--- src/rtl/keylock_pkg.sv ---
// Shared definitions for the keypad code-lock controller.
//   KEY_CLEAR / KEY_ENTER : special key codes from the keypad scanner
//   DIGIT_W               : width of one BCD digit
//   state_t               : controller state encoding
//   is_digit()            : true for key codes 0-9
package keylock_pkg;

   localparam int         DIGIT_W   = 4;
   localparam logic [3:0] KEY_CLEAR = 4'hA;
   localparam logic [3:0] KEY_ENTER = 4'hB;

   typedef enum logic [2:0] {
      ST_IDLE      = 3'd0,
      ST_ENTRY     = 3'd1,
      ST_CHECK     = 3'd2,
      ST_NEW_CODE  = 3'd3,
      ST_CONFIRM   = 3'd4,
      ST_CHECK_CFM = 3'd5,
      ST_LOCKOUT   = 3'd6
   } state_t;

   function automatic logic is_digit(input logic [3:0] k);
      return (k <= 4'd9);
   endfunction

endpackage

--- src/rtl/keylock_code_entry_buffer.sv ---
// Code entry buffer: collects BCD digits into a shift register.
//   hwclk, reset  : clock, synchronous active-high reset
//   clear         : empty the buffer and drop the overflow flag (wins over digit_valid)
//   digit_valid   : shift digit in at the LSB end
//   digit         : BCD digit 0-9
//   code_buf      : buffered code, most recently entered digit in the low nibble
//   count         : number of digits held (0..NUM_DIGITS)
//   valid_full    : exactly NUM_DIGITS digits entered and none dropped
module code_entry_buffer
   import keylock_pkg::*;
#(
   parameter int NUM_DIGITS = 6
) (
   input  logic                        hwclk,
   input  logic                        reset,
   input  logic                        clear,
   input  logic                        digit_valid,
   input  logic [3:0]                  digit,
   output logic [DIGIT_W*NUM_DIGITS-1:0] code_buf,
   output logic [3:0]                  count,
   output logic                        valid_full
);

   localparam int CW = DIGIT_W * NUM_DIGITS;

   logic overflow;

   always_ff @(posedge hwclk) begin
      if (reset || clear) begin
         code_buf <= '0;
         count    <= '0;
         overflow <= 1'b0;
      end else if (digit_valid) begin
         if (count < 4'(NUM_DIGITS)) begin
            code_buf <= (code_buf << DIGIT_W) | CW'(digit);
            count    <= count + 4'd1;
         end else begin
            // a digit past the code length poisons the entry until cleared
            overflow <= 1'b1;
         end
      end
   end

   assign valid_full = (count == 4'(NUM_DIGITS)) && !overflow;

endmodule

--- src/rtl/keylock_core.sv ---
// Keypad code-lock controller.
// Checks an NUM_DIGITS-digit BCD code against the user code or the master
// (programming) code, toggles the lock, lets the user code be reprogrammed
// with a confirm step, and locks the keypad out after repeated failures.
//   hwclk          : system clock
//   reset          : synchronous active-high reset, dominates everything
//   key_valid, key : one-cycle key strobe; 0-9 digit, A clear, B enter, C-F ignored
//   locked         : lock state
//   ok_pulse       : one-cycle strobe, lock/unlock or new code accepted
//   err_pulse      : one-cycle strobe, rejected submit
//   lockout        : high for the whole lockout window
//   prog_mode      : high while entering / confirming a new code
//   digits_entered : digits in the entry buffer
//   fail_count     : consecutive failed submits while locked
//
// state        | meaning
// -------------+---------------------------------------------------------
// ST_IDLE      | waiting for the first digit, buffer empty
// ST_ENTRY     | collecting a code for unlock / lock / master check
// ST_CHECK     | one cycle: compare buffer with master and user code
// ST_NEW_CODE  | programming: collecting the new user code
// ST_CONFIRM   | programming: collecting the confirmation of the new code
// ST_CHECK_CFM | one cycle: compare confirmation with the candidate
// ST_LOCKOUT   | too many failures, all keys ignored until the timer ends
module keylock_core
   import keylock_pkg::*;
#(
   parameter int                      NUM_DIGITS     = 6,
   parameter logic [4*NUM_DIGITS-1:0] MASTER_CODE    = 24'h555116,
   parameter logic [4*NUM_DIGITS-1:0] USER_DEFAULT   = 24'h666666,
   parameter int                      MAX_FAILS      = 3,
   parameter int                      LOCKOUT_CYCLES = 60000000,
   parameter int                      ENTRY_TIMEOUT  = 120000000
) (
   input  logic       hwclk,
   input  logic       reset,
   input  logic       key_valid,
   input  logic [3:0] key,
   output logic       locked,
   output logic       ok_pulse,
   output logic       err_pulse,
   output logic       lockout,
   output logic       prog_mode,
   output logic [3:0] digits_entered,
   output logic [3:0] fail_count
);

   localparam int CW   = DIGIT_W * NUM_DIGITS;
   localparam int LT_W = $clog2(LOCKOUT_CYCLES + 1);
   localparam int ET_W = $clog2(ENTRY_TIMEOUT + 1);

   state_t            state_q, state_d;
   logic [CW-1:0]     code_buf;
   logic              valid_full;
   logic [CW-1:0]     user_code_q;
   logic [CW-1:0]     cand_q;
   logic [3:0]        fail_q;
   logic              locked_q;
   logic              err_pend_q;
   logic [LT_W-1:0]   lock_tmr;
   logic [ET_W-1:0]   entry_tmr;

   logic key_dig, key_clr, key_ent;
   logic accept_key, timed, timeout, lock_done;
   logic master_hit, user_hit, cand_hit, fail_limit;

   logic buf_digit, buf_clear;
   logic ok_set, err_set, err_defer;
   logic lock_toggle, fail_clr, fail_inc;
   logic cand_load, user_load;

   assign key_dig = key_valid && is_digit(key);
   assign key_clr = key_valid && (key == KEY_CLEAR);
   assign key_ent = key_valid && (key == KEY_ENTER);

   assign accept_key = (state_q == ST_IDLE) || (state_q == ST_ENTRY) ||
                       (state_q == ST_NEW_CODE) || (state_q == ST_CONFIRM);
   assign timed      = (state_q == ST_ENTRY) || (state_q == ST_NEW_CODE) ||
                       (state_q == ST_CONFIRM);
   assign timeout    = timed && !key_valid && (entry_tmr <= ET_W'(1));
   assign lock_done  = (lock_tmr <= LT_W'(1));

   // master is tested first so it wins even if the user code equals it
   assign master_hit = valid_full && (code_buf == MASTER_CODE);
   assign user_hit   = valid_full && (code_buf == user_code_q);
   assign cand_hit   = valid_full && (code_buf == cand_q);
   assign fail_limit = (int'(fail_q) + 1 >= MAX_FAILS);

   code_entry_buffer #(
      .NUM_DIGITS (NUM_DIGITS)
   ) u_buf (
      .hwclk       (hwclk),
      .reset       (reset),
      .clear       (buf_clear),
      .digit_valid (buf_digit),
      .digit       (key),
      .code_buf    (code_buf),
      .count       (digits_entered),
      .valid_full  (valid_full)
   );

   always_ff @(posedge hwclk) begin
      if (reset) state_q <= ST_IDLE;
      else       state_q <= state_d;
   end

   always_comb begin
      state_d = state_q;
      case (state_q)
         ST_IDLE:      if (key_dig) state_d = ST_ENTRY;
         ST_ENTRY: begin
            if (timeout)      state_d = ST_IDLE;
            else if (key_ent) state_d = ST_CHECK;
         end
         ST_CHECK: begin
            if (master_hit)                state_d = ST_NEW_CODE;
            else if (user_hit)             state_d = ST_IDLE;
            else if (locked_q && fail_limit) state_d = ST_LOCKOUT;
            else                           state_d = ST_IDLE;
         end
         ST_NEW_CODE: begin
            if (timeout)      state_d = ST_IDLE;
            else if (key_ent) state_d = valid_full ? ST_CONFIRM : ST_IDLE;
         end
         ST_CONFIRM: begin
            if (timeout)      state_d = ST_IDLE;
            else if (key_ent) state_d = ST_CHECK_CFM;
         end
         ST_CHECK_CFM: state_d = ST_IDLE;
         ST_LOCKOUT:   if (lock_done) state_d = ST_IDLE;
         default:      state_d = ST_IDLE;
      endcase
   end

   always_comb begin
      prog_mode   = (state_q == ST_NEW_CODE) || (state_q == ST_CONFIRM);
      lockout     = (state_q == ST_LOCKOUT);
      buf_digit   = accept_key && key_dig;
      buf_clear   = accept_key && key_clr;
      ok_set      = 1'b0;
      err_set     = 1'b0;
      err_defer   = 1'b0;
      lock_toggle = 1'b0;
      fail_clr    = 1'b0;
      fail_inc    = 1'b0;
      cand_load   = 1'b0;
      user_load   = 1'b0;
      case (state_q)
         ST_ENTRY, ST_CONFIRM: if (timeout) buf_clear = 1'b1;
         ST_NEW_CODE: begin
            if (timeout) begin
               buf_clear = 1'b1;
            end else if (key_ent) begin
               buf_clear = 1'b1;
               if (valid_full) cand_load = 1'b1;
               else            err_defer = 1'b1;
            end
         end
         ST_CHECK: begin
            buf_clear = 1'b1;
            if (master_hit) begin
               // enter programming silently
            end else if (user_hit) begin
               ok_set      = 1'b1;
               lock_toggle = 1'b1;
               fail_clr    = 1'b1;
            end else begin
               err_set  = 1'b1;
               fail_inc = locked_q;
            end
         end
         ST_CHECK_CFM: begin
            buf_clear = 1'b1;
            if (cand_hit) begin
               user_load = 1'b1;
               ok_set    = 1'b1;
            end else begin
               err_set = 1'b1;
            end
         end
         ST_LOCKOUT: if (lock_done) fail_clr = 1'b1;
         default: ;
      endcase
   end

   always_ff @(posedge hwclk) begin
      if (reset) begin
         locked_q    <= 1'b0;
         ok_pulse    <= 1'b0;
         err_pulse   <= 1'b0;
         err_pend_q  <= 1'b0;
         fail_q      <= '0;
         user_code_q <= USER_DEFAULT;
         cand_q      <= '0;
         lock_tmr    <= '0;
         entry_tmr   <= '0;
      end else begin
         ok_pulse   <= ok_set;
         // an invalid new code is rejected straight from NEW_CODE; the
         // extra stage keeps its error pulse at the same latency as a CHECK
         err_pend_q <= err_defer;
         err_pulse  <= err_set || err_pend_q;

         if (lock_toggle) locked_q <= !locked_q;

         if (fail_clr)
            fail_q <= '0;
         else if (fail_inc && (fail_q < 4'(MAX_FAILS)))
            fail_q <= fail_q + 4'd1;

         if (cand_load) cand_q      <= code_buf;
         if (user_load) user_code_q <= cand_q;

         if (state_q != ST_LOCKOUT)
            lock_tmr <= LT_W'(LOCKOUT_CYCLES);
         else if (lock_tmr != '0)
            lock_tmr <= lock_tmr - LT_W'(1);

         if (key_valid || !timed)
            entry_tmr <= ET_W'(ENTRY_TIMEOUT);
         else if (entry_tmr != '0)
            entry_tmr <= entry_tmr - ET_W'(1);
      end
   end

   assign locked     = locked_q;
   assign fail_count = fail_q;

endmodule

--- config.mk ---
export PLATFORM = asap7
export DESIGN_NAME = keylock_core
export DESIGN_NICKNAME = d
export VERILOG_FILES = /design/src/rtl/keylock_pkg.sv /design/src/rtl/keylock_code_entry_buffer.sv /design/src/rtl/keylock_core.sv
export SDC_FILE = /design/constraint.sdc
export NUM_CORES = 1
export LEC_CHECK = 0
export ABC_AREA = 1
export ABC_CLOCK_PERIOD_IN_PS = 230
export BUFFER_PORTS_ARGS = -buffer_cell BUFx2_ASAP7_75t_R
export CAP_MARGIN = 10
export CORE_MARGIN = 2
export CORE_UTILIZATION = 35
export CORNER = BC
export DETAILED_ROUTE_END_ITERATION = 16
export SYNTH_ARGS = -nofsm -noshare
export SYNTH_HDL_FRONTEND = slang
export SYNTH_SLANG_ARGS = --single-unit
--- constraint.sdc ---
# times in ps, capacitances in fF
create_clock -name hwclk -period 230 [get_ports hwclk]
set_clock_uncertainty 5 [all_clocks]
set_input_delay 34.5 -clock hwclk [delete_from_list [all_inputs] [get_ports hwclk]]
set_output_delay 34.5 -clock hwclk [all_outputs]
set_load 0.5 [all_outputs]
==> results of run 1 <==
worst max path at each step:
stage / start / endpoint / slack, ps / depth (start not counted)
4_1_cts: state_q[1] / lockout / -2 / 4
6_report: entry_tmr[13] / u_buf.code_buf[14] / 6 / 8
5_1_grt: entry_tmr[13] / u_buf.code_buf[14] / -0.4 / 8
3_3_place_gp: u_buf.code_buf[4] / user_code_q[16] / 9 / 10
2_1_floorplan: state_q[0] / state_q[0] / 8 / 9
3_5_place_dp: u_buf.code_buf[4] / user_code_q[16] / 7 / 10
sequential cells by signal, summed over array words and instances, names as in the netlist:
signal	count
locked	1
u_buf.code_buf	24
u_buf.count	4
fail_count	4
u_buf.overflow	1
state_q	3
user_code_q	24
ok_pulse	1
entry_tmr	27
lock_tmr	26
err_pulse	1
cand_q	24
err_pend_q	1
timing repair:
action / 4_1_cts / 5_1_grt
hold buffers: 5 / 0
setup buffers: 3 / 11
endpoints found under the setup margin: 2 / 31
endpoints found under the hold margin: 9 / 0
gates cloned: 0 / 0
pin swaps: 1 / 5
gates resized for setup: 5 / 6
worst reg2reg max path: stages, from the launching register on:
cell and delay [ps]:
DFFHQNx1 45, NAND2x1 16, NOR2x1 19, NAND2x2 21
NOR2x2 20, OAI21x1 15, OAI22x1 20, BUFx3 28
AOI211x1 21
area by class of cell:
class / count / area [µm²]
multi-input combinational: 793 / 87.96
sequential: 141 / 41.19
timing repair buffer: 111 / 10.53
tap: 146 / 4.257
clock buffer: 27 / 5.570
fill: 1917 / 238.0
clock inverter: 5 / 0.3937
inverter: 157 / 7.013
cell families after synthesis:
logic type,Yosys count,share of synthesized area
AOI/OAI and AO/OA,256,0.2168
xor gates and xnor gates,64,0.07238
buffers and inverters,220,0.09099
DFF,141,0.2899
and+or+nand+nor,473,0.3298
where the power goes:
group	total, mW	switching [mW]	internal, mW
Combinational	1.17	0.719	0.455
Sequential	1.07	0.0608	1.01
Clock	1.08	0.400	0.683
Total	3.33	1.18	2.15
cells in the mapped netlist, types with 7 or more instances:
cell      number
AOI21x1       66
AND3x1        40
INVx2          7
AO21x1        25
AND2x2        23
AOI22x1        7
BUFx3         22
NOR2x2         8
NOR2x1       115
XNOR2x2       35
NAND3x1       40
AOI211x1      32
NOR3x1         9
OA211x2       36
OAI21x1       37
INVx1        149
NAND2x1      193
OA21x2        45
AND4x1        23
DFFHQNx1     141
NAND2x2        7
XOR2x2        29
BUFx2         29
metal layers:
metal	track usage	part of all wire	vias up
M3	0.1287	0.49	343
M7	0	0	-
M1	-	-	3878
M4	0.01610	0.056	54
M5	0.01502	0.022	0
M2	0.1489	0.43	5283
M6	0	0	0
==> metrics.txt, run 1 <==
leakage=between 100 and 150 nW; Routed wire per std cell=~2.2 µm; initial core utilization=0.3591; slowest cell delay on critical path=45 ps; area leader, netlist=DFFHQNx1; Hold Path Class=input pin to flip-flop; sequential area share after synthesis=0.2899; hold path start=key_valid; M3 wire length=around 1500 µm; reg2reg end=u_buf.code_buf[14]; Finished Core Util=0.3974; worst-margin pin slew=~130 ps; Cell Pwr Density=between 20000 and 25000 nW/µm²; nets=~1200; Crit. End Element=flip-flop; clock sink count=roughly 140; Tot Pwr=between 3 and 4 mW; outcome=completed; Final WS setup=about 5.7 ps; crit-path cells=NAND2x1, NOR2x1, NAND2x2, NOR2x2, OAI21x1, OAI22x1, BUFx3, AOI211x1; post-route ant nets=0; cell area after layout=156.9 µm²; DRC viols=0; Final period util=0.9751; Placement Setup Slack=between 6 and 7 ps; Startpoint Class=flip-flop; gr ovfl total=0; num rows=73; vias in the first global route=between 8000 and 9000; Root Buffer=BUFx4; pin count of the biggest net entering global routing=33; Final Hold Viols=0; M2 WL=between 1000 and 1500 µm; Total GRT Usage=0.06369; CTS tree=built; Clk Latency, worst-skew pair=65 ps; I/O Buffers=19; YS warnings=1; fmax=between 4000 and 5000 MHz; Mapped Avg Cell Area=~0.12 µm²; fraction of registers with async set/reset=0; vias per cell=about 6.9; R2R depth=8; TNS Setup=0 ps; share of cells above drive strength 1=0.2820; placed insts=about 1300; Mapped Area=roughly 140 µm²; clock transition at the registers of the reported paths=approximately 13 ps; die area=between 500 and 600 µm²; Detail Placement HPWL=roughly 2400 µm; relative slew slack=0.5906; WHS Endpoint=entry_tmr[16]; Clock Tree Buf Depth=2; core box area=slightly below 400 µm²; Worst Hold Path Cells=4; Cell Area, Placed=about 150 µm²; critical path type=flip-flop to flip-flop; MaxCap Viol Count=0; Critical Path AT=269 ps; peak supply drop=between 7000 and 8000 µV; most frequent cells in the layout=NAND2x1 (192), INVx1 (148), DFFHQNx1 (136), NOR2x1 (115), BUFx3 (67); via count=9558; H-tree depth=4; cells taking the most area after synthesis=DFFHQNx1 (29%), NAND2x1 (12%), NOR2x1 (7.1%); synthesis-stage register bit count=141; synthesized instance count=between 1000 and 1500; DRT Pass-1 Iters=4; Yosys cell types=38; R2R Setup Slk=6 ps; Synth top area share=0.2899; Die Y=between 20 and 25 µm; Top FF cell, synth=DFFHQNx1; CP Buf/Inv Count=1; Critical R2R Launch=entry_tmr[13]; most common cell after layout, fill and taps aside=NAND2x1; DR WL M4=173 µm; initial DRC count=about 160; Crit path max-delay family=simple AND/OR/NAND/NOR gates; Post-Route WL=approximately 3100 µm; Fin Hold WS=~6 ps; CTS buffer count=17; synthesized net count=~1200; Final min period=roughly 220 ps; final slew viol count=0; Area Growth Syn to Fin=10.65%; Crit Path Max Fanout=8; Ant. Diodes=0; Post-Layout Cell Count=between 1000 and 1500; critical path's slowest cell=DFFHQNx1; die width=24.13 µm; routability cong.=around 0.61; first-pass GRT wire length=between 4000 and 5000 µm; Req. time, crit path=roughly 270 ps; Top Ports=20; setup violators final=0
Power figures use the tool's default switching activity.
==> run 2: changes to the inputs <==
--- a/config.mk
+++ b/config.mk
@@ -13,6 +13,7 @@
 export CORE_UTILIZATION = 35
 export CORNER = BC
 export DETAILED_ROUTE_END_ITERATION = 16
+export GPL_TIMING_DRIVEN = 0
 export SYNTH_ARGS = -nofsm -noshare
 export SYNTH_HDL_FRONTEND = slang
 export SYNTH_SLANG_ARGS = --single-unit
==> metrics.txt, run 2 (synthesis gave the netlist of run 1 again) <==
Sw Pwr=roughly 1.2 mW; vias per cell=a little under 7; Critical Path AT=271 ps; post-route ant nets=0; area occupied by registers=approximately 40 µm²; clock sink count=about 140; Tot Pwr=approximately 3.2 mW; combinational fraction of design power=0.368; Multi-input gate area=around 88 µm²; fmax=about 4400 MHz; share of cells above drive strength 1=0.2921; H-tree depth=4; setup violators final=0; vias in the first global route=between 8000 and 9000; largest register by flop count=entry_tmr; slowest cell delay on critical path=around 36 ps; leakage=107.5 nW; share of total power in sequential cells=0.333; via count=between 9000 and 10000; Clk Latency, worst-skew pair=65 ps; CTS buffer count=17; final slew viol count=0; critical path type=flip-flop to flip-flop; MaxCap Viol Count=0; Critical Path Most Common Cell=NAND2x1; relative slew slack=0.8070; Final Hold Viols=0; die width=about 24 µm; initial DRC count=about 130; clock share of power=0.299; Startpoint Class=flip-flop; most frequent cells in the layout=NAND2x1 (190), INVx1 (141), DFFHQNx1 (135), NOR2x1 (113), AOI21x1 (66); cell area after layout=between 150 and 200 µm²; Die Y=approximately 24 µm; Final min period=between 200 and 250 ps; CTS tree=built; most common cell after layout, fill and taps aside=NAND2x1; routability cong.=between 0.6 and 0.7; critical path's slowest cell=DFFHQNx1; DRC viols=0; Total GRT Usage=0.06447; die area=582.2 µm²; Clock Tree Buf Depth=2; Hold Path Class=input pin to flip-flop; Req. time, crit path=between 200 and 300 ps; Crit Path Max Fanout=10; crit-path cells=BUFx3, INVx2, NAND2x2, AND4x1, AND3x1, NAND2x1, NOR2x2, BUFx6f, NAND2x1, AOI21x1; Top Ports=20; Root Buffer=BUFx4; Detail Placement HPWL=roughly 2400 µm; pin count of the biggest net entering global routing=17; gr ovfl total=0; clock transition at the registers of the reported paths=13 ps; Crit. End Element=flip-flop; Post-Route WL=roughly 3100 µm; worst-margin pin slew=~62 ps; DRT Pass-1 Iters=4; Final period util=0.9776; I/O Buffers=18; Cell Area, Placed=~150 µm²; Area Growth Syn to Fin=10.23%; biggest regs=entry_tmr: 27 flops, lock_tmr: 26 flops; num rows=73; nets=~1200; number of flip-flops in the largest register=27; Int Pwr=around 2.1 mW; peak supply drop=about 6300 µV; Crit path max-delay family=simple AND/OR/NAND/NOR gates; initial core utilization=0.3591; Ant. Diodes=0; CP Buf/Inv Count=3; switch share=0.3581; first-pass GRT wire length=roughly 4700 µm; Cell Pwr Density=between 20000 and 25000 nW/µm²; fill cell total of the finished layout=slightly below 2000; core box area=around 390 µm²; outcome=completed; Routed wire per std cell=2.251 µm
==> run 2: cell count changes in the layout (fill, tap and decap cells not counted), moves of 5 or more <==
cell,before,now
BUFx2,25,51
BUFx3,67,46
BUFx6f,20,12
INVx1,148,141
INVx2,8,15
BUFx4f,5,10
==> run 2: area by class of cell <==
cell class | count | share of cell area
flip-flops and latches | 141 | 0.2636
repair buffers | 50 | 0.02658
clock buffers | 30 | 0.03237
inverters | 157 | 0.04552
clock inverters | 2 | 0.001119
plain buffers | 63 | 0.04011
well taps | 146 | 0.02724
multi-input cells | 793 | 0.5635
==> run 2: final timing paths <==
| check | slack (ps) | cells past startpoint | end | from |
|---|---|---|---|---|
| worst max-delay path | 5 | 10 | ok_pulse | u_buf.code_buf[2] |
| worst min-delay path | 3 | 4 | u_buf.code_buf[2] | key[2] |
| worst max register to register | 5 | 10 | ok_pulse | u_buf.code_buf[2] |
| worst min register to register | 34 | 1 | u_buf.count[3] | u_buf.count[3] |
==> run 2: what timing repair did <==
item | CTS | global route
setup endpoints to repair | 36 | 60
resized for setup | 7 | 27
setup buffers | 8 | 19
hold buffers | 5 | 0
pin swaps | 1 | 8
endpoints found under the hold margin | 6 | 0
==> run 2: per-stage QoR <==
stage | hold slack [ps] | setup TNS [ps] | cells | worst slack, ps | util
3_5_place_dp | 33.52 | -230.6 | 1318 | -19.48 | 0.3732
5_1_grt | 0.9611 | -0.2487 | 1382 | -0.2487 | 0.3959
4_1_cts | 0.2431 | -0.9850 | 1363 | -0.9850 | 0.3898
2_1_floorplan | 32.44 | 0 | 1154 | 8.176 | -
6_report | 3.406 | 0 | 1382 | 5.159 | 0.3959
3_3_place_gp | 33.51 | -234.2 | 1318 | -18.93 | 0.3732
==> run 2: per-layer routing <==
| metal | GRT usage | vias to the layer above | part of all wire | routed length (µm) |
|---|---|---|---|---|
| M2 | 0.1516 | 5277 | 0.43 | 1342 |
| M4 | 0.01709 | 39 | 0.059 | 182 |
| M6 | 0 | 0 | 0 | 0 |
| M1 | - | 3882 | - | - |
| M5 | 0.01211 | 0 | 0.016 | 50 |
| M7 | 0 | - | 0 | 0 |
| M3 | 0.1313 | 348 | 0.49 | 1536 |
==> run 2: worst reg2reg max path: stages, from the launching register on <==
cell and delay (ps):
DFFHQNx1 36, BUFx3 22, INVx2 13, NAND2x2 13
AND4x1 28, AND3x1 21, NAND2x1 11, NOR2x2 16
BUFx6f 23, NAND2x1 12, AOI21x1 12
==> run 2: power groups by stage <==
stage / Sequential [mW] / Combinational (mW) / Clock (mW)
after floorplan: 1.10 / 0.958 / 0
after global placement: 1.11 / 1.07 / 0
after detailed placement: 1.11 / 1.07 / 0
after CTS: 1.08 / 1.13 / 0.975
after global routing: 1.08 / 1.24 / 1.00
final: 1.07 / 1.19 / 0.965
==> run 3: changes to the inputs <==
--- a/config.mk
+++ b/config.mk
@@ -9,7 +9,7 @@
 export ABC_CLOCK_PERIOD_IN_PS = 230
 export BUFFER_PORTS_ARGS = -buffer_cell BUFx2_ASAP7_75t_R
 export CAP_MARGIN = 10
-export CORE_MARGIN = 2
+export CORE_MARGIN = 1
 export CORE_UTILIZATION = 35
 export CORNER = BC
 export DETAILED_ROUTE_END_ITERATION = 16
==> metrics.txt, run 3 (synthesis gave the netlist of run 1 again) <==
fmax=about 4400 MHz; die area=489.6 µm²; R2R Setup Slk=4 ps; biggest regs=entry_tmr: 27 flops, lock_tmr: 26 flops; largest register by flop count=entry_tmr; I/O Buffers=18; clock transition at the registers of the reported paths=roughly 12 ps; setup violators final=0; slowest cell delay on critical path=55 ps; Area Growth Syn to Fin=11.38%; fill cell total of the finished layout=1964; DRT Pass-1 Iters=3; Root Buffer=BUFx4; peak supply drop=6961 µV; final slew viol count=0; placed insts=1320; R2R depth=9; crit-path cells=NAND2x2, NOR2x2, AO21x1, BUFx3; CTS tree=built; RSZ-0062 raised after global routing=true; critical path type=flip-flop to output port; Hold Path Class=input pin to flip-flop; relative slew slack=0.8081; routability cong.=between 0.6 and 0.7; vias per cell=6.854; Detail Placement HPWL=~2400 µm; num rows=74; Startpoint Class=flip-flop; via count=between 9000 and 10000; Die Y=roughly 22 µm; DRC viols=0; H-tree depth=4; Critical Path Start=state_q[0]; leakage=between 100 and 150 nW; Crit. End Element=output port; MaxCap Viol Count=0; most frequent cells in the layout=NAND2x1 (190), INVx1 (141), DFFHQNx1 (138), NOR2x1 (112), AOI21x1 (66); Critical R2R Launch=cand_q[21]; die width=approximately 22 µm; Finished Core Util=0.3935; CTS buffer count=17; clock sink count=roughly 140; most common cell after layout, fill and taps aside=NAND2x1; outcome=completed; Post-Layout Cell Count=around 1400; Req. time, crit path=around 190 ps; Post-Route WL=approximately 3100 µm; pin count of the biggest net entering global routing=17; gr ovfl total=0; Clk Latency, worst-skew pair=between 60 and 70 ps; share of cells above drive strength 1=0.2910; Final Hold Viols=0; Final min period=roughly 230 ps; initial core utilization=0.3533; Critical Path AT=around 190 ps; Cell Pwr Density=between 20000 and 25000 nW/µm²; Total GRT Usage=0.07855; core box area=between 400 and 500 µm²; Crit Path Max Fanout=6; Top Ports=20; Ant. Diodes=0; worst setup path endpoint=prog_mode; Routed wire per std cell=~2.2 µm; nets=~1200; critical path's slowest cell=DFFHQNx2; Clock Tree Buf Depth=2; Final period util=0.9849; post-route ant nets=0; initial DRC count=150; worst-margin pin slew=approximately 61 ps; reg2reg end=user_code_q[21]; Fin Hold WS=approximately 4.2 ps; number of flip-flops in the largest register=27; first-pass GRT wire length=4732 µm; vias in the first global route=slightly below 9000
## run 3: cell types whose count changed in the layout (fill, tap and decap cells not counted)
| cell | previous run | this run |
|---|---|---|
| BUFx3 | 46 | 45 |
| BUFx12 | 3 | 7 |
| INVx3 | 2 | 4 |
| INVx5 | 1 | 0 |
| BUFx2 | 51 | 49 |
| BUFx24 | 0 | 3 |
| BUFx6f | 12 | 11 |
| DFFHQNx1 | 135 | 138 |
| NOR2x2 | 10 | 11 |
| NOR2x1 | 113 | 112 |
| BUFx4f | 10 | 7 |
| DFFHQNx2 | 6 | 3 |
## run 3: per-stage QoR
stage / setup TNS, ps / area, µm² / total power [mW] / setup slack (ps)
6_report: 0 / 157.9 / 3.444 / 3.478
3_3_place_gp: -190.8 / 147.4 / 2.179 / -15.37
5_1_grt: -5.118 / 157.9 / 3.547 / -5.118
2_1_floorplan: 0 / 141.8 / 2.061 / 8.176
3_5_place_dp: -173.3 / 147.4 / 2.182 / -15.19
4_1_cts: -2.751 / 155.3 / 3.400 / -2.281
## run 3: layer usage
| metal | wire (µm) | GRT usage | vias up |
|---|---|---|---|
| M1 | - | - | 3884 |
| M2 | 1343 | 0.1887 | 5279 |
| M3 | 1549 | 0.1608 | 288 |
| M4 | 148 | 0.01857 | 42 |
| M5 | 38 | 0.01223 | 0 |
| M6 | 0 | 0 | 0 |
| M7 | 0 | 0 | - |
## run 3: repair_timing
item / CTS / global route
setup buffers: 5 / 22
hold buffers: 6 / 0
resized for setup: 6 / 25
hold endpoints to repair: 7 / 0
pin swaps: 2 / 9
setup endpoints to repair: 30 / 58
## run 3: critical path, delay by kind of cell (launching register included)
kind	cells	cell delay (ps)
buf+inv	1	12
simple gates	2	37
flops	1	55
compound gates	1	19
## run 3: cell type report
class	instances	area [µm²]	area share
multi-input cells	793	88.14	0.5580
plain buffers	63	6.255	0.03960
well taps	148	4.316	0.02732
clock inverters	3	0.2187	0.001385
flip-flops and latches	141	41.16	0.2606
inverters	157	7.115	0.04505
repair buffers	51	4.243	0.02686
clock buffers	29	6.503	0.04117
## run 3: where the power goes
group	switching (mW)	internal [mW]	total [mW]	leakage (nW)
Combinational	0.711	0.454	1.16	80.1
Clock	0.393	0.810	1.20	6.45
Sequential	0.0621	1.01	1.08	22.6
Total	1.17	2.28	3.44	109
## run 3: worst min-delay path by stage
stage	from	depth (start not counted)	to	slack, ps
finish	reset	5	state_q[1]	4
global route	reset	5	state_q[1]	0.7
detailed placement	u_buf.count[3]	1	u_buf.count[3]	34
CTS	reset	5	state_q[1]	1
floorplan	u_buf.count[3]	1	u_buf.count[3]	32
global placement	u_buf.count[3]	1	u_buf.count[3]	34
